Note: the PDK is modified. The flow below ran on IHP SG13G2 with a modified .lib file, in which the cells' delays, pin capacitances and power were randomly rescaled. The results are therefore not those of the original IHP SG13G2. The other PDK files (.lef, .gds, wire RC) are unchanged.

[src/rtl/timer_display_ctrl.sv]
`timescale 1ns/1ps
// Two-digit multiplexed active-low 7-segment driver for the countdown timer; blinks "00" after expiry.
// Latency: inputs reach seg/an in 2 clocks, time_up follows the sampled running drop by 1 clock; no backpressure.
module timer_display_ctrl #(
  parameter int SCAN_DIV    = 50000,
  parameter int BLINK_DIV   = 25000000,
  parameter int BLINK_COUNT = 3
) (
  input  logic       clk,
  input  logic       rst,
  input  logic [3:0] tens_in,
  input  logic [3:0] ones_in,
  input  logic       running,
  output logic [6:0] seg,
  output logic [1:0] an,
  output logic       time_up,
  output logic       blinking
);

  localparam int SW = (SCAN_DIV > 1) ? $clog2(SCAN_DIV) : 1;
  localparam int BW = (BLINK_DIV > 1) ? $clog2(BLINK_DIV) : 1;
  localparam int CW = $clog2(BLINK_COUNT + 1);

  localparam logic [SW-1:0] SCAN_LAST  = SW'(SCAN_DIV - 1);
  localparam logic [BW-1:0] BLINK_LAST = BW'(BLINK_DIV - 1);
  localparam logic [CW-1:0] CYC_LAST   = CW'(BLINK_COUNT - 1);

  localparam logic [6:0] SEG_BLANK = 7'b1111111;
  localparam logic [6:0] SEG_ZERO  = 7'b0000001;
  localparam logic [1:0] AN_OFF    = 2'b11;

  typedef enum logic [1:0] {
    IDLE,
    RUN,
    BLINK
  } state_t;

  state_t        state;
  logic [3:0]    d1_tens;
  logic [3:0]    d1_ones;
  logic          d1_run;
  logic          d2_run;
  logic [SW-1:0] scan_cnt;
  logic          sel;
  logic [BW-1:0] blink_cnt;
  logic          blink_on;
  logic [CW-1:0] cycles;

  logic [6:0]    live_seg;
  logic [1:0]    live_an;
  logic          digits_zero;

  function automatic logic [6:0] decode(input logic [3:0] d);
    case (d)
      4'd0:    decode = 7'b0000001;
      4'd1:    decode = 7'b1001111;
      4'd2:    decode = 7'b0010010;
      4'd3:    decode = 7'b0000110;
      4'd4:    decode = 7'b1001100;
      4'd5:    decode = 7'b0100100;
      4'd6:    decode = 7'b0100000;
      4'd7:    decode = 7'b0001111;
      4'd8:    decode = 7'b0000000;
      4'd9:    decode = 7'b0000100;
      default: decode = 7'b1111110;
    endcase
  endfunction

  always_ff @(posedge clk or posedge rst) begin
    if (rst) begin
      d1_tens <= 4'd0;
      d1_ones <= 4'd0;
      d1_run  <= 1'b0;
      d2_run  <= 1'b0;
    end else begin
      d1_tens <= tens_in;
      d1_ones <= ones_in;
      d1_run  <= running;
      d2_run  <= d1_run;
    end
  end

  // Digit scan runs free in every state so the blink "on" phase stays multiplexed.
  always_ff @(posedge clk or posedge rst) begin
    if (rst) begin
      scan_cnt <= '0;
      sel      <= 1'b0;
    end else if (scan_cnt == SCAN_LAST) begin
      scan_cnt <= '0;
      sel      <= ~sel;
    end else begin
      scan_cnt <= scan_cnt + 1'b1;
    end
  end

  always_comb begin
    live_seg    = decode(sel ? d1_tens : d1_ones);
    live_an     = sel ? 2'b01 : 2'b10;
    digits_zero = (d1_tens == 4'd0) && (d1_ones == 4'd0);
  end

  // Display registers are written alongside the state so the first blank frame lands on the BLINK entry edge.
  always_ff @(posedge clk or posedge rst) begin
    if (rst) begin
      state     <= IDLE;
      blink_cnt <= '0;
      blink_on  <= 1'b0;
      cycles    <= '0;
      time_up   <= 1'b0;
      seg       <= SEG_BLANK;
      an        <= AN_OFF;
    end else begin
      time_up <= 1'b0;
      seg     <= live_seg;
      an      <= live_an;
      case (state)
        IDLE: begin
          if (d1_run) begin
            state <= RUN;
          end
        end
        RUN: begin
          if (!d1_run) begin
            if (d2_run && digits_zero) begin
              state     <= BLINK;
              time_up   <= 1'b1;
              blink_cnt <= '0;
              blink_on  <= 1'b0;
              cycles    <= '0;
              seg       <= SEG_BLANK;
              an        <= AN_OFF;
            end else begin
              state <= IDLE;
            end
          end
        end
        BLINK: begin
          if (d1_run) begin
            // A new round pre-empts the blink, including on its final edge.
            state     <= RUN;
            blink_cnt <= '0;
            blink_on  <= 1'b0;
            cycles    <= '0;
          end else if (blink_cnt == BLINK_LAST) begin
            blink_cnt <= '0;
            blink_on  <= ~blink_on;
            if (!blink_on) begin
              seg <= SEG_ZERO;
            end else if (cycles == CYC_LAST) begin
              state    <= IDLE;
              blink_on <= 1'b0;
              cycles   <= '0;
            end else begin
              cycles <= cycles + 1'b1;
              seg    <= SEG_BLANK;
              an     <= AN_OFF;
            end
          end else begin
            blink_cnt <= blink_cnt + 1'b1;
            if (blink_on) begin
              seg <= SEG_ZERO;
            end else begin
              seg <= SEG_BLANK;
              an  <= AN_OFF;
            end
          end
        end
        default: state <= IDLE;
      endcase
    end
  end

  assign blinking = (state == BLINK);

endmodule

[config.mk]
export PLATFORM = ihp-sg13g2
export DESIGN_NAME = timer_display_ctrl
export DESIGN_NICKNAME = d
export VERILOG_FILES = /design/src/rtl/timer_display_ctrl.sv
export SDC_FILE = /design/constraint.sdc
export NUM_CORES = 1
export LEC_CHECK = 0
export BUFFER_PORTS_ARGS = -buffer_cell sg13g2_buf_2
export CORE_ASPECT_RATIO = 1.5
export CORE_MARGIN = 22
export CORE_UTILIZATION = 64
export CTS_CLUSTER_DIAMETER = 200
export DETAILED_ROUTE_END_ITERATION = 10
export HOLD_SLACK_MARGIN = 0.12
export LIB_FILES = /design/modified/sg13g2_stdcell_typ_1p20V_25C.lib
export PLACE_DENSITY = 0.95
export SYNTH_ARGS = -nofsm -noshare
export SYNTH_HDL_FRONTEND = slang
export SYNTH_SLANG_ARGS = --single-unit
[constraint.sdc]
create_clock -name clk -period 4.7 [get_ports clk]
set_input_delay 1.41 -clock clk [delete_from_list [all_inputs] [get_ports clk]]
set_output_delay 1.41 -clock clk [all_outputs]
set_load 0.02 [all_outputs]
[ihp-sg13g2_excerpts/config.mk]
# Excerpt of ihp-sg13g2/config.mk
# The design's config.mk overrides what is set with ?=.
export DONT_USE_CELLS += \
sg13g2_lgcp_1 \
sg13g2_sighold \
sg13g2_slgcp_1 \
sg13g2_dfrbp_2
export MIN_ROUTING_LAYER    ?= Metal2
export MAX_ROUTING_LAYER    ?= Metal5
[ihp-sg13g2_excerpts/tech.lef]
# Excerpt of ihp-sg13g2/lef/sg13g2_tech.lef
LAYER Metal2
  TYPE ROUTING ;
  DIRECTION VERTICAL ;
  PITCH 0.48 ;
  WIDTH 0.20 ;
END Metal2
LAYER Metal3
  TYPE ROUTING ;
  DIRECTION HORIZONTAL ;
  PITCH 0.42 ;
  WIDTH 0.20 ;
END Metal3
LAYER Metal4
  TYPE ROUTING ;
  DIRECTION VERTICAL ;
  PITCH 0.48 ;
  WIDTH 0.20 ;
END Metal4
LAYER Metal5
  TYPE ROUTING ;
  DIRECTION HORIZONTAL ;
  PITCH 0.42 ;
  WIDTH 0.20 ;
END Metal5
# Excerpt of ihp-sg13g2/lef/sg13g2_stdcell.lef
SITE CoreSite
  CLASS CORE ;
  SIZE 0.48 BY 3.78 ;
END CoreSite
[ihp-sg13g2_excerpts/setRC.tcl]
# Excerpt of ihp-sg13g2/setRC.tcl
# Resistance in kohm and capacitance in pF, per um of wire. Final timing uses extracted values instead.
set_layer_rc -layer Metal2 -resistance 2.53519E-03 -capacitance 1.69121E-04
set_layer_rc -layer Metal3 -resistance 1.54329E-03 -capacitance 1.82832E-04
set_layer_rc -layer Metal4 -resistance 6.31424E-04 -capacitance 1.66454E-04
set_layer_rc -layer Metal5 -resistance 6.84051E-04 -capacitance 8.57431E-05
set_wire_rc -signal -resistance 2.07259E-03 -capacitance 1.73072E-04
set_wire_rc -clock -resistance 2.48603E-03 -capacitance 1.44812E-04
[ihp-sg13g2_excerpts/modified/cells.lib]
/* modified .lib: these are not the original PDK's values */
/* Excerpt of the modified library that the flow read. It holds, for a selection of cell families,
   the type with the most total area after synthesis of the first run. It also covers part of the
   worst setup path after layout of the first run. Some of that path's arcs have their delay table,
   with only the index points near the path's slews and loads. Further tables are examples, with
   their first few index points only. Other cells, attributes and tables are omitted. */
/* /design/modified/sg13g2_stdcell_typ_1p20V_25C.lib (modified) */
library (sg13g2_stdcell_typ_1p20V_25C) {
  delay_model : table_lookup;
  capacitive_load_unit (1,pf);
  leakage_power_unit : "1pW";
  time_unit : "1ns";
  voltage_unit : "1V";
  nom_voltage : 1.2;
  power_lut_template (POWER_7x7ds1) {
    variable_1 : input_transition_time;
    variable_2 : total_output_net_capacitance;
  }
  lu_table_template (TIMING_DELAY_7x7ds1) {
    variable_1 : input_net_transition;
    variable_2 : total_output_net_capacitance;
  }
  power_lut_template (passive_POWER_7x1ds1) {
    variable_1 : input_transition_time;
  }
  cell (sg13g2_a21oi_1) {
    area : 9.072;
    cell_leakage_power : 99.595;
    pin (Y) {
      direction : "output";
      function : "!((A1*A2)+B1)";
      max_capacitance : 0.3;
      timing () {
        related_pin : "A1";
        timing_sense : negative_unate;
        timing_type : combinational;
        cell_rise (TIMING_DELAY_7x7ds1) {
          index_1 ("0.0186, 0.0966");
          index_2 ("0.001, 0.0234");
          values ( \
            "0.0572304, 0.218018", \
            "0.0886303, 0.257618" \
          );
        }
      }
      internal_power () {
        related_pin : "B1";
        rise_power (POWER_7x7ds1) {
          index_1 ("0.0186, 0.0966");
          index_2 ("0.001, 0.0234, 0.039");
          values ( \
            "0.00220478, 0.00264468, 0.0026041", \
            "0.00214634, 0.00240001, 0.00244723" \
          );
        }
      }
    }
    pin (A1) {
      direction : "input";
      capacitance : 0.00195905;
    }
    pin (A2) {
      direction : "input";
      capacitance : 0.00198217;
    }
    pin (B1) {
      direction : "input";
      capacitance : 0.00187089;
    }
  }
  cell (sg13g2_and4_1) {
    area : 14.5152;
    cell_leakage_power : 144.314;
    pin (X) {
      direction : "output";
      function : "(A*B*C*D)";
      max_capacitance : 0.3;
      timing () {
        related_pin : "A";
        timing_sense : positive_unate;
        timing_type : combinational;
        cell_rise (TIMING_DELAY_7x7ds1) {
          index_1 ("0.0186, 0.0966, 0.174");
          index_2 ("0.001, 0.0234, 0.039");
          values ( \
            "0.102405, 0.176985, 0.217996", \
            "0.129474, 0.204672, 0.24561", \
            "0.151583, 0.227605, 0.268817" \
          );
        }
      }
    }
    pin (A) {
      direction : "input";
      capacitance : 0.00154035;
    }
    pin (B) {
      direction : "input";
      capacitance : 0.00162226;
    }
    pin (C) {
      direction : "input";
      capacitance : 0.00161927;
    }
    pin (D) {
      direction : "input";
      capacitance : 0.00162445;
    }
  }
  cell (sg13g2_buf_1) {
    area : 7.2576;
    cell_leakage_power : 142.309;
    pin (X) {
      direction : "output";
      function : "A";
      max_capacitance : 0.3;
    }
    pin (A) {
      direction : "input";
      capacitance : 0.00203705;
    }
  }
  cell (sg13g2_buf_2) {
    area : 9.072;
    pin (X) {
      direction : "output";
      function : "A";
      max_capacitance : 0.6;
      timing () {
        related_pin : "A";
        timing_sense : positive_unate;
        timing_type : combinational;
        cell_rise (TIMING_DELAY_7x7ds1) {
          index_1 ("0.0966, 0.174");
          index_2 ("0.001, 0.0468");
          values ( \
            "0.0935084, 0.164723", \
            "0.117733, 0.190429" \
          );
        }
      }
    }
    pin (A) {
      direction : "input";
      capacitance : 0.00235733;
    }
  }
  cell (sg13g2_dfrbpq_1) {
    area : 48.9888;
    cell_leakage_power : 556.462;
    pin (Q) {
      direction : "output";
      function : "IQ";
      max_capacitance : 0.3;
      timing () {
        related_pin : "CLK";
        timing_sense : non_unate;
        timing_type : rising_edge;
        cell_rise (TIMING_DELAY_7x7ds1) {
          index_1 ("0.0186, 0.0966");
          index_2 ("0.001, 0.0234");
          values ( \
            "0.12036, 0.170598", \
            "0.14929, 0.199971" \
          );
        }
      }
    }
    pin (CLK) {
      direction : "input";
      capacitance : 0.0026035;
      internal_power () {
        rise_power (passive_POWER_7x1ds1) {
          index_1 ("0.0186, 0.0966");
          values ( \
            "0.0127038, 0.0122596" \
          );
        }
      }
    }
    pin (D) {
      direction : "input";
      capacitance : 0.00133444;
    }
    pin (RESET_B) {
      direction : "input";
      capacitance : 0.00478146;
    }
    ff (IQ,IQN) {
      clear : "RESET_B'";
      clocked_on : "CLK";
      next_state : "D";
    }
  }
  cell (sg13g2_inv_1) {
    area : 5.4432;
    cell_leakage_power : 87.5744;
    pin (Y) {
      direction : "output";
      function : "!(A)";
      max_capacitance : 0.3;
      timing () {
        related_pin : "A";
        timing_sense : negative_unate;
        timing_type : combinational;
        cell_rise (TIMING_DELAY_7x7ds1) {
          index_1 ("0.0186, 0.0966");
          index_2 ("0.001, 0.0234");
          values ( \
            "0.0172743, 0.0713134", \
            "0.0334601, 0.106998" \
          );
        }
      }
    }
    pin (A) {
      direction : "input";
      capacitance : 0.00203589;
    }
  }
  cell (sg13g2_mux2_1) {
    area : 18.144;
    cell_leakage_power : 206.925;
    pin (X) {
      direction : "output";
      function : "(!S*A0)+(S*A1)";
      max_capacitance : 0.3;
      timing () {
        related_pin : "A0";
        timing_sense : positive_unate;
        timing_type : combinational;
        cell_rise (TIMING_DELAY_7x7ds1) {
          index_1 ("0.0186, 0.0966, 0.174");
          index_2 ("0.001, 0.0234, 0.039");
          values ( \
            "0.0552114, 0.104564, 0.135585", \
            "0.0800298, 0.129615, 0.160704", \
            "0.0969185, 0.147128, 0.178316" \
          );
        }
      }
    }
    pin (A0) {
      direction : "input";
      capacitance : 0.00261372;
    }
    pin (A1) {
      direction : "input";
      capacitance : 0.00271153;
    }
    pin (S) {
      direction : "input";
      capacitance : 0.00474729;
    }
  }
  cell (sg13g2_nand2_1) {
    area : 7.2576;
    cell_leakage_power : 94.2449;
    pin (Y) {
      direction : "output";
      function : "!(A*B)";
      max_capacitance : 0.3;
      timing () {
        related_pin : "A";
        timing_sense : negative_unate;
        timing_type : combinational;
        cell_rise (TIMING_DELAY_7x7ds1) {
          index_1 ("0.0186, 0.0966, 0.174");
          index_2 ("0.001, 0.0234, 0.039");
          values ( \
            "0.0247626, 0.0946777, 0.141805", \
            "0.0476391, 0.141169, 0.189977", \
            "0.0590554, 0.178006, 0.232643" \
          );
        }
      }
    }
    pin (A) {
      direction : "input";
      capacitance : 0.00202015;
    }
    pin (B) {
      direction : "input";
      capacitance : 0.00208468;
    }
  }
  cell (sg13g2_nor2_1) {
    area : 7.2576;
    cell_leakage_power : 112.776;
    pin (Y) {
      direction : "output";
      function : "!(A+B)";
      max_capacitance : 0.3;
    }
    pin (A) {
      direction : "input";
      capacitance : 0.00246295;
    }
    pin (B) {
      direction : "input";
      capacitance : 0.00236444;
    }
  }
  cell (sg13g2_nor2b_1) {
    area : 9.072;
    pin (Y) {
      direction : "output";
      function : "!(A+!B_N)";
      max_capacitance : 0.3;
      timing () {
        related_pin : "B_N";
        timing_sense : positive_unate;
        timing_type : combinational;
        cell_rise (TIMING_DELAY_7x7ds1) {
          index_1 ("0.0186, 0.0966");
          index_2 ("0.001, 0.0234");
          values ( \
            "0.0747662, 0.211327", \
            "0.109646, 0.246464" \
          );
        }
      }
    }
    pin (A) {
      direction : "input";
      capacitance : 0.00236802;
    }
    pin (B_N) {
      direction : "input";
      capacitance : 0.0018354;
    }
  }
  cell (sg13g2_o21ai_1) {
    area : 9.072;
    cell_leakage_power : 207.69;
    pin (Y) {
      direction : "output";
      function : "!((A1+A2)*B1)";
      max_capacitance : 0.3;
      timing () {
        related_pin : "A1";
        timing_sense : negative_unate;
        timing_type : combinational;
        cell_rise (TIMING_DELAY_7x7ds1) {
          index_1 ("0.0186, 0.0966, 0.174");
          index_2 ("0.001, 0.0234");
          values ( \
            "0.0474575, 0.158775", \
            "0.0676973, 0.181783", \
            "0.0808576, 0.201473" \
          );
        }
      }
      internal_power () {
        related_pin : "B1";
        rise_power (POWER_7x7ds1) {
          index_1 ("0.0186, 0.0966");
          index_2 ("0.001, 0.0234, 0.039");
          values ( \
            "0.00212315, 0.002767, 0.00275744", \
            "0.00193088, 0.00247109, 0.00251995" \
          );
        }
      }
    }
    pin (A1) {
      direction : "input";
      capacitance : 0.00225894;
    }
    pin (A2) {
      direction : "input";
      capacitance : 0.0022382;
    }
    pin (B1) {
      direction : "input";
      capacitance : 0.00215045;
    }
  }
  cell (sg13g2_or4_1) {
    area : 14.5152;
    cell_leakage_power : 99.2872;
    pin (X) {
      direction : "output";
      function : "(A+B+C+D)";
      max_capacitance : 0.3;
      timing () {
        related_pin : "A";
        timing_sense : positive_unate;
        timing_type : combinational;
        cell_rise (TIMING_DELAY_7x7ds1) {
          index_1 ("0.0186, 0.0966");
          index_2 ("0.001, 0.0234, 0.039");
          values ( \
            "0.075656, 0.153654, 0.203141", \
            "0.123906, 0.201732, 0.251236" \
          );
        }
      }
    }
    pin (A) {
      direction : "input";
      capacitance : 0.00188913;
    }
    pin (B) {
      direction : "input";
      capacitance : 0.00182292;
    }
    pin (C) {
      direction : "input";
      capacitance : 0.001799;
    }
    pin (D) {
      direction : "input";
      capacitance : 0.00173907;
    }
  }
  cell (sg13g2_xnor2_1) {
    area : 14.5152;
    cell_leakage_power : 260.988;
    pin (Y) {
      direction : "output";
      function : "!(A^B)";
      max_capacitance : 0.3;
      timing () {
        related_pin : "A";
        timing_sense : non_unate;
        timing_type : combinational;
        cell_rise (TIMING_DELAY_7x7ds1) {
          index_1 ("0.0186, 0.0966");
          index_2 ("0.001, 0.0234, 0.039");
          values ( \
            "0.0348135, 0.119306, 0.176862", \
            "0.0524402, 0.139893, 0.197683" \
          );
        }
      }
    }
    pin (A) {
      direction : "input";
      capacitance : 0.00522826;
    }
    pin (B) {
      direction : "input";
      capacitance : 0.00473213;
    }
  }
}
(results with the modified .lib)
The excerpt's cells in the synthesized netlist of the first run

Instances and area:

| cell                          | count | total area (µm²) |
|---|---|---|
| dfrbpq_1                      | 67    | 3282.2 |
| o21ai_1                       | 48    | 435.5 |
| a21oi_1                       | 31    | 281.2 |
| nand2_1                       | 26    | 188.7 |
| nor2_1                        | 26    | 188.7 |
| xnor2_1                       | 11    | 159.7 |
| inv_1                         | 24    | 130.6 |
| and4_1                        | 7     | 101.6 |
| buf_1                         | 13    | 94.3 |
| mux2_1                        | 4     | 72.6 |
| or4_1                         | 3     | 43.5 |
| buf_2                         | 2     | 18.1 |
| nor2b_1                       | 2     | 18.1 |
| types not in the excerpt (15) | 90    | 941.6 |
| all cells                     | 354   | 5956.6 |

Worst setup path after layout of the first run, arc by arc

Extracted parasitics: loads include the wires, and delays are computed at the effective capacitance, not at the whole load.

Kind: reg2out
Clock arrival at the launching flip-flop: 0.3134 ns

Arc by arc:

| cell     | arc      | edges        | wire delay to the input (ns) | input transition (ns) | output load (pF) | arc delay (ns) | arrival at the output (ns) |
|---|---|---|---|---|---|---|---|
| dfrbpq_1 | CLK -> Q | rise -> rise | 0.0000                       | 0.0312                | 0.0123           | 0.1504         | 0.4638 |
| nor2b_1  | B_N -> Y | rise -> rise | 0.0001                       | 0.0454                | 0.0159           | 0.1774         | 0.6413 |
| buf_2    | A -> X   | rise -> rise | 0.0001                       | 0.1508                | 0.0280           | 0.1526         | 0.7941 |

Arrival: 0.7949 ns
Data required time: 3.2900 ns
Setup slack: 2.4951 ns

(results with the modified .lib)
==> flow_summary.json, run 1 <==
{
  "vias_in_the_first_global_route": 2507,
  "timing.critical_path.required_ns": 3.29,
  "crit_arrival_ns": 0.79,
  "total_leakage_power_nw": 200,
  "dp_hpwl_um": 7300,
  "synth_warnings": 1,
  "total_power_density_per_cell_area_nw_per_um2": 244,
  "initial_core_util_pct": 65.0,
  "layout_common_cells": "67 x sg13g2_dfrbpq_1, 48 x sg13g2_o21ai_1, 34 x sg13g2_buf_2",
  "cp_top_family": "simple AND/OR/NAND/NOR gates",
  "finalCritPeriodShare_pct": 46.9,
  "share_of_the_synthesized_area_in_the_top_cell_type_pct": 55.1,
  "cts_max_level": 4,
  "criticalPathCategory": "flop to primary output",
  "skew_ns": 0.00462,
  "dieWidth_um": 123,
  "row_count": 31,
  "clkSinkCount": 67,
  "synth_area_leader_cell": "sg13g2_dfrbpq_1",
  "final_period_minus_worst_setup_slack_ns": 2.20,
  "synth_seq_area_share_pct": 55.1,
  "post_route_cells_drive_above_1_share_pct": 12.9,
  "max-cap-violations": 0,
  "antenna_cells": 0,
  "syn2layout_area_growth_pct": 12.3,
  "global_route.usage.total_pct": 7.57,
  "synth-seq-cells": 67,
  "cts.path.max_buffers": 2,
  "finish.net_count": 411,
  "worstPathBufferInverterCount": 1,
  "power_mw": 1.63,
  "route.antenna.remaining_nets": 0,
  "start_kind": "flop",
  "boundaryPins": 22,
  "grt_overflow_total": 0,
  "ys.flop_type": "sg13g2_dfrbpq_1",
  "layout.core_utilization_pct": 73.0,
  "viasPerCell": 6.95,
  "route.detailed.wl_per_inst_um": 25.3,
  "number_of_well_taps": 0,
  "height_of_the_die_um": 162,
  "synth_nets": 365,
  "power.ir.vdd_worst_mv": 3.96,
  "cts_resized": 0,
  "syn-cell-area_um2": 5960,
  "hold_viol_final": 0,
  "clock_tree_from_tritoncts": "built",
  "cts_hold_repair.buffers": 0,
  "fmax_mhz": 454,
  "crit_fanout": 5,
  "setup_repair_after_global_routing_missed_its_margin": "false",
  "mostFrequentLayoutCell": "sg13g2_dfrbpq_1",
  "via_count": 2855,
  "ctsRootBufferMaster": "sg13g2_buf_4",
  "drt_iter0_markers": 232,
  "cp_slowest_cell": "sg13g2_nor2b_1",
  "post_synth_inst_count": 354,
  "clk_pin_slew_ns": 0.03,
  "crit_path_setup_slack_layout_ns": 2.50,
  "antenna_violations_before_repair": 0,
  "floorplan.core_area_um2": 9170,
  "clock_latency_ns": 0.32,
  "finalWeightedCongestion": 0.510,
  "worst_pin_slew_ns": 0.688,
  "grt_start_max_net_pins": 17,
  "fanout_violations": 1,
  "timing.final.max_slew_violations": 0,
  "final.setup.tns_ns": 0,
  "tightest_slew_margin_relative_to_the_limit_pct": 72.6,
  "global_route_wire_length_before_repair_um": 16700,
  "cp_slowest_stage_delay_ns": 0.18,
  "timing.hold.worst.class": "flop to flop",
  "cts_post_setup_buffers_inserted": 0,
  "dpl_worst_slack_ns": 2.27,
  "outcome": "finished, violations left",
  "setup.worst_path.end_class": "primary output",
  "cell_types_occupying_the_most_area_after_synthesis": "sg13g2_dfrbpq_1 55%, sg13g2_o21ai_1 7.3%, sg13g2_a21oi_1 4.7%",
  "violations": "max-fanout violations",
  "synth.avg_cell_area_um2": 16.8,
  "route.final.wire_length_um": 10400,
  "worst_hold_slack_ns": 0.160,
  "cts-buffers-inserted": 17,
  "synth_cell_types": 28,
  "area_of_the_die_um2": 19900,
  "port_buffers": 21,
  "detail_route.drc_violations": 0,
  "detailedRoute.firstPassIterationCount": 4,
  "final-setup-viol-count": 0,
  "crit_path_cell_trace": "nor2b_1 > buf_2"
}
[report_power, final]
part	switching, mW	internal, mW
clock network	0.154	0.554
registers	0.00220	0.887
logic	0.0178	0.0171
total	0.174	1.46
[cell usage after synthesis, types with 4 or more instances]
master / instances
sg13g2_nor4_1: 7
sg13g2_o21ai_1: 48
sg13g2_dfrbpq_1: 67
sg13g2_and2_1: 9
sg13g2_inv_1: 24
sg13g2_nand2b_1: 4
sg13g2_nand4_1: 8
sg13g2_xnor2_1: 11
sg13g2_mux2_1: 4
sg13g2_nor3_1: 19
sg13g2_buf_1: 13
sg13g2_and4_1: 7
sg13g2_a21oi_1: 31
sg13g2_nor2_1: 26
sg13g2_a21o_1: 8
sg13g2_nand2_1: 26
sg13g2_nand3_1: 18
sg13g2_xor2_1: 7
[final timing paths]
path                       cells past startpoint                startpoint  slack (ns)                         to
setup reg to reg                               6  blink_cnt[1]$_DFFE_PP0P_        3.04           seg[5]$_DFF_PP1_
hold / removal                                 0          d1_run$_DFF_PP0_        0.16           d2_run$_DFF_PP0_
setup / recovery                               2      state[1]$_DFFE_PP0P_        2.50                   blinking
max in group asynchronous                      5                       rst        2.61  blink_cnt[17]$_DFFE_PP0P_
hold reg to reg                                0          d1_run$_DFF_PP0_        0.16           d2_run$_DFF_PP0_
min in group asynchronous                      2                       rst        1.36           d1_run$_DFF_PP0_
[layer usage]
layer / track usage (%) / vias up / part of all wire [%] / wire (µm)
Metal2: 24.0 / 1277 / 57 / 5950
Metal1: - / 1387 / - / -
Metal3: 8.41 / 185 / 33 / 3460
Metal4: 0.265 / 6 / 9.6 / 996
Metal5: 0 / - / 0.077 / 8
[flip-flops by register name (all words and copies together) (netlist names)]
signal / cells
blink_cnt: 25
an: 2
scan_cnt: 16
time_up: 1
sel: 1
cycles: 2
d2_run: 1
d1_ones: 4
d1_tens: 4
blink_on: 1
seg: 7
d1_run: 1
state: 2
[cell type report]
type | count | area [µm²]
Multi-Input combinational cell | 247 | 2420
Sequential cell | 67 | 3280
Fill cell | 361 | 2480
Timing Repair Buffer | 43 | 350
Inverter | 24 | 131
Clock buffer | 30 | 510
[stage by stage]
stage	std cells	area, µm²
2_1_floorplan	354	5960
3_3_place_gp	381	6180
3_5_place_dp	381	6180
4_1_cts	411	6690
5_1_grt	411	6690
6_report	411	6690
[cells by family after synthesis]
group | synth area share, %
buffers and inverters | 4.33
AO/OA/AOI/OAI | 13.9
multiplexers | 1.22
XOR/XNOR | 4.39
flip-flops | 55.1
AND/OR/NAND/NOR | 21.0
[worst reg2reg max path: stages, from the launching register on]
cell,delay [ns]
sg13g2_dfrbpq_1,0.17
sg13g2_nand4_1,0.29
sg13g2_nor3_1,0.29
sg13g2_nand4_1,0.28
sg13g2_nor3_1,0.22
sg13g2_a21oi_1,0.17
sg13g2_a21oi_1,0.12
(Power assumes the default switching activity.)
==> run 2: changes to the inputs <==
--- a/config.mk
+++ b/config.mk
@@ -5,15 +5,16 @@
 export SDC_FILE = /design/constraint.sdc
 export NUM_CORES = 1
 export LEC_CHECK = 0
+export ABC_AREA = 1
 export BUFFER_PORTS_ARGS = -buffer_cell sg13g2_buf_2
 export CORE_ASPECT_RATIO = 1.5
 export CORE_MARGIN = 22
-export CORE_UTILIZATION = 64
+export CORE_UTILIZATION = 53
 export CTS_CLUSTER_DIAMETER = 200
 export DETAILED_ROUTE_END_ITERATION = 10
 export HOLD_SLACK_MARGIN = 0.12
 export LIB_FILES = /design/modified/sg13g2_stdcell_typ_1p20V_25C.lib
-export PLACE_DENSITY = 0.95
+export PLACE_DENSITY = 0.89
 export SYNTH_ARGS = -nofsm -noshare
 export SYNTH_HDL_FRONTEND = slang
 export SYNTH_SLANG_ARGS = --single-unit
==> constraint.sdc (replaced) <==
create_clock -name clk -period 2 [get_ports clk]
set_input_delay 0.6 -clock clk [delete_from_list [all_inputs] [get_ports clk]]
set_output_delay 0.6 -clock clk [all_outputs]
set_load 0.02 [all_outputs]
(results with the modified .lib)
==> run 2 against run 1 <==
The run still ends with max-fanout violations unresolved. First-iteration DRC count decreased by 40%. Sequential share of layout area is 1.4 points higher. Total power increased by 130%. Clock power grew 130%. Utilization fell by 11 points. Critical path type is now flop to flop.
==> flow_summary.json, run 2 <==
{
  "finish.net_count": 429,
  "boundaryPins": 22,
  "layout.core_utilization_pct": 61.7,
  "mostFrequentLayoutCell": "sg13g2_inv_1",
  "clock_latency_ns": 0.32,
  "final_period_minus_worst_setup_slack_ns": 1.47,
  "metal3WireLength_um": 2970,
  "cts.path.max_buffers": 2,
  "top_layer": "Metal5",
  "finalWeightedCongestion": 0.493,
  "cts_max_level": 4,
  "register_with_the_most_flip_flops": "blink_cnt",
  "criticalPathCategory": "flop to flop",
  "timing.final.max_slew_violations": 0,
  "antenna_violations_before_repair": 0,
  "start_kind": "flop",
  "violations": "max-fanout violations",
  "timing.critical_path.from": "state[0]$_DFFE_PP0P_",
  "place_inst": 399,
  "outcome": "finished, violations left",
  "grt_overflow_total": 0,
  "detailedRoute.firstPassIterationCount": 4,
  "initial_core_util_pct": 54.1,
  "row_count": 33,
  "total_power_density_per_cell_area_nw_per_um2": 589,
  "cts_post_setup_buffers_inserted": 0,
  "fmax_mhz": 679,
  "port_buffers": 21,
  "syn-cell-area_um2": 5700,
  "final-setup-viol-count": 0,
  "ys.flop_type": "sg13g2_dfrbpq_1",
  "antenna_cells": 0,
  "final_cells": 429,
  "share_of_the_synthesized_area_in_the_top_cell_type_pct": 57.6,
  "clock_tree_from_tritoncts": "built",
  "grt_start_max_net_pins": 17,
  "crit_path_cell_trace": "inv_1 > nor2_1 > nand2_1 > nor3_1 > nand2_1 > nand2_1 > buf_1 > inv_1 > buf_1 > nor3_1 > inv_1 > nand2b_1 > and3_1",
  "clkSinkCount": 67,
  "tightest_slew_margin_relative_to_the_limit_pct": 89.4,
  "timing.critical_path.required_ns": 2.23,
  "hold_viol_final": 0,
  "finalCritPeriodShare_pct": 73.7,
  "cts-buffers-inserted": 17,
  "timing.hold.worst.class": "flop to flop",
  "synth_seq_area_share_pct": 57.6,
  "max-cap-violations": 0,
  "setup_repair_after_global_routing_missed_its_margin": "false",
  "synth-seq-cells": 67,
  "syn2layout_area_growth_pct": 14.1,
  "cts_resized": 0,
  "cp_top_family": "simple AND/OR/NAND/NOR gates",
  "detail_route.drc_violations": 0,
  "drt_iter0_markers": 139,
  "floorplan.core_area_um2": 10500,
  "synth_common_cells": "86 x sg13g2_inv_1, 67 x sg13g2_dfrbpq_1, 51 x sg13g2_nand2_1",
  "synthMostInstantiatedCell": "sg13g2_inv_1",
  "layout_common_cells": "86 x sg13g2_inv_1, 67 x sg13g2_dfrbpq_1, 51 x sg13g2_nand2_1",
  "viasPerCell": 5.96,
  "metal4_length_um": 628,
  "crit_fanout": 8,
  "worst_pin_slew_ns": 0.266,
  "route.final.wire_length_um": 8840,
  "clk_pin_slew_ns": 0.03,
  "synth_cell_types": 24,
  "power.ir.vdd_worst_mv": 4.23,
  "route.detailed.wl_per_inst_um": 20.6,
  "cp_slowest_cell": "sg13g2_buf_1",
  "synth_warnings": 1,
  "synth_nets": 375,
  "worstPathBufferInverterCount": 5,
  "global_route.usage.total_pct": 6.18,
  "height_of_the_die_um": 171,
  "total_leakage_power_nw": 268,
  "wl_metal2_um": 5230,
  "reg_top3": "blink_cnt: 25 flops, scan_cnt: 16 flops, seg: 7 flops",
  "crit_arrival_ns": 1.70,
  "final.setup.tns_ns": 0,
  "skew_ns": 0.00410,
  "synth.avg_cell_area_um2": 15.7,
  "setup.worst_path.end_class": "flop",
  "post_synth_inst_count": 364,
  "r2r-start": "state[0]$_DFFE_PP0P_",
  "number_of_well_taps": 0,
  "post_route_cells_drive_above_1_share_pct": 13.5,
  "dieWidth_um": 129,
  "synth_area_leader_cell": "sg13g2_dfrbpq_1",
  "fanout_violations": 1,
  "global_route_wire_length_before_repair_um": 14500,
  "cp_slowest_stage_delay_ns": 0.17,
  "cts_hold_repair.buffers": 0,
  "min-delay-start": "d1_run$_DFF_PP0_",
  "route.antenna.remaining_nets": 0,
  "vias_in_the_first_global_route": 2414,
  "area_of_the_die_um2": 22000,
  "cell_types_occupying_the_most_area_after_synthesis": "sg13g2_dfrbpq_1 58%, sg13g2_inv_1 8.2%, sg13g2_nand2_1 6.5%",
  "via_count": 2557,
  "ctsRootBufferMaster": "sg13g2_buf_4",
  "largest_register_ffs": 25,
  "dp_hpwl_um": 6840
}
run 2: cell families after synthesis:
group,share of synthesized area (%)
AND/OR/NAND/NOR,21.0
buffers and inverters,8.46
flip-flops,57.6
AO/OA/AOI/OAI,9.67
XOR/XNOR,3.31
run 2: worst paths after layout:
check | slack (ns) | endpoint | cells after the start
min reg2reg | 0.18 | d2_run$_DFF_PP0_ | 0
min | 0.18 | d2_run$_DFF_PP0_ | 0
max in group asynchronous | 1.04 | scan_cnt[10]$_DFF_PP0_ | 4
max reg2reg | 0.53 | blink_cnt[2]$_DFFE_PP0P_ | 13
max | 0.53 | blink_cnt[2]$_DFFE_PP0P_ | 13
min in group asynchronous | 0.67 | blink_cnt[3]$_DFFE_PP0P_ | 3
run 2: power by group:
part           switching (mW)  internal [mW]
clock network           0.357           1.30
logic                  0.0405         0.0402
registers             0.00430           2.09
total                   0.402           3.43
run 2: final cells by class:
class | count | area [µm²]
sequential | 67 | 3280
inverter | 86 | 468
clock buffer | 30 | 510
multi-input combinational | 209 | 1940
fill | 543 | 4030
timing repair buffer | 37 | 307
run 2: metrics by stage:
stage          setup slack (ns)  area (µm²)  power (mW)  hold WS [ns]
2_1_floorplan             0.355        5700        2.15         0.156
6_report                  0.527        6500        3.83         0.181
4_1_cts                   0.505        6500        3.85         0.177
5_1_grt                   0.271        6500        3.92         0.179
3_3_place_gp              0.619        5990        2.19         0.181
3_5_place_dp              0.530        5990        2.19         0.177
run 2: metal layers:
layer,global-route usage [%],vias up
Metal4,0.324,2
Metal5,0,-
Metal1,-,1337
Metal2,18.3,1101
Metal3,7.46,117
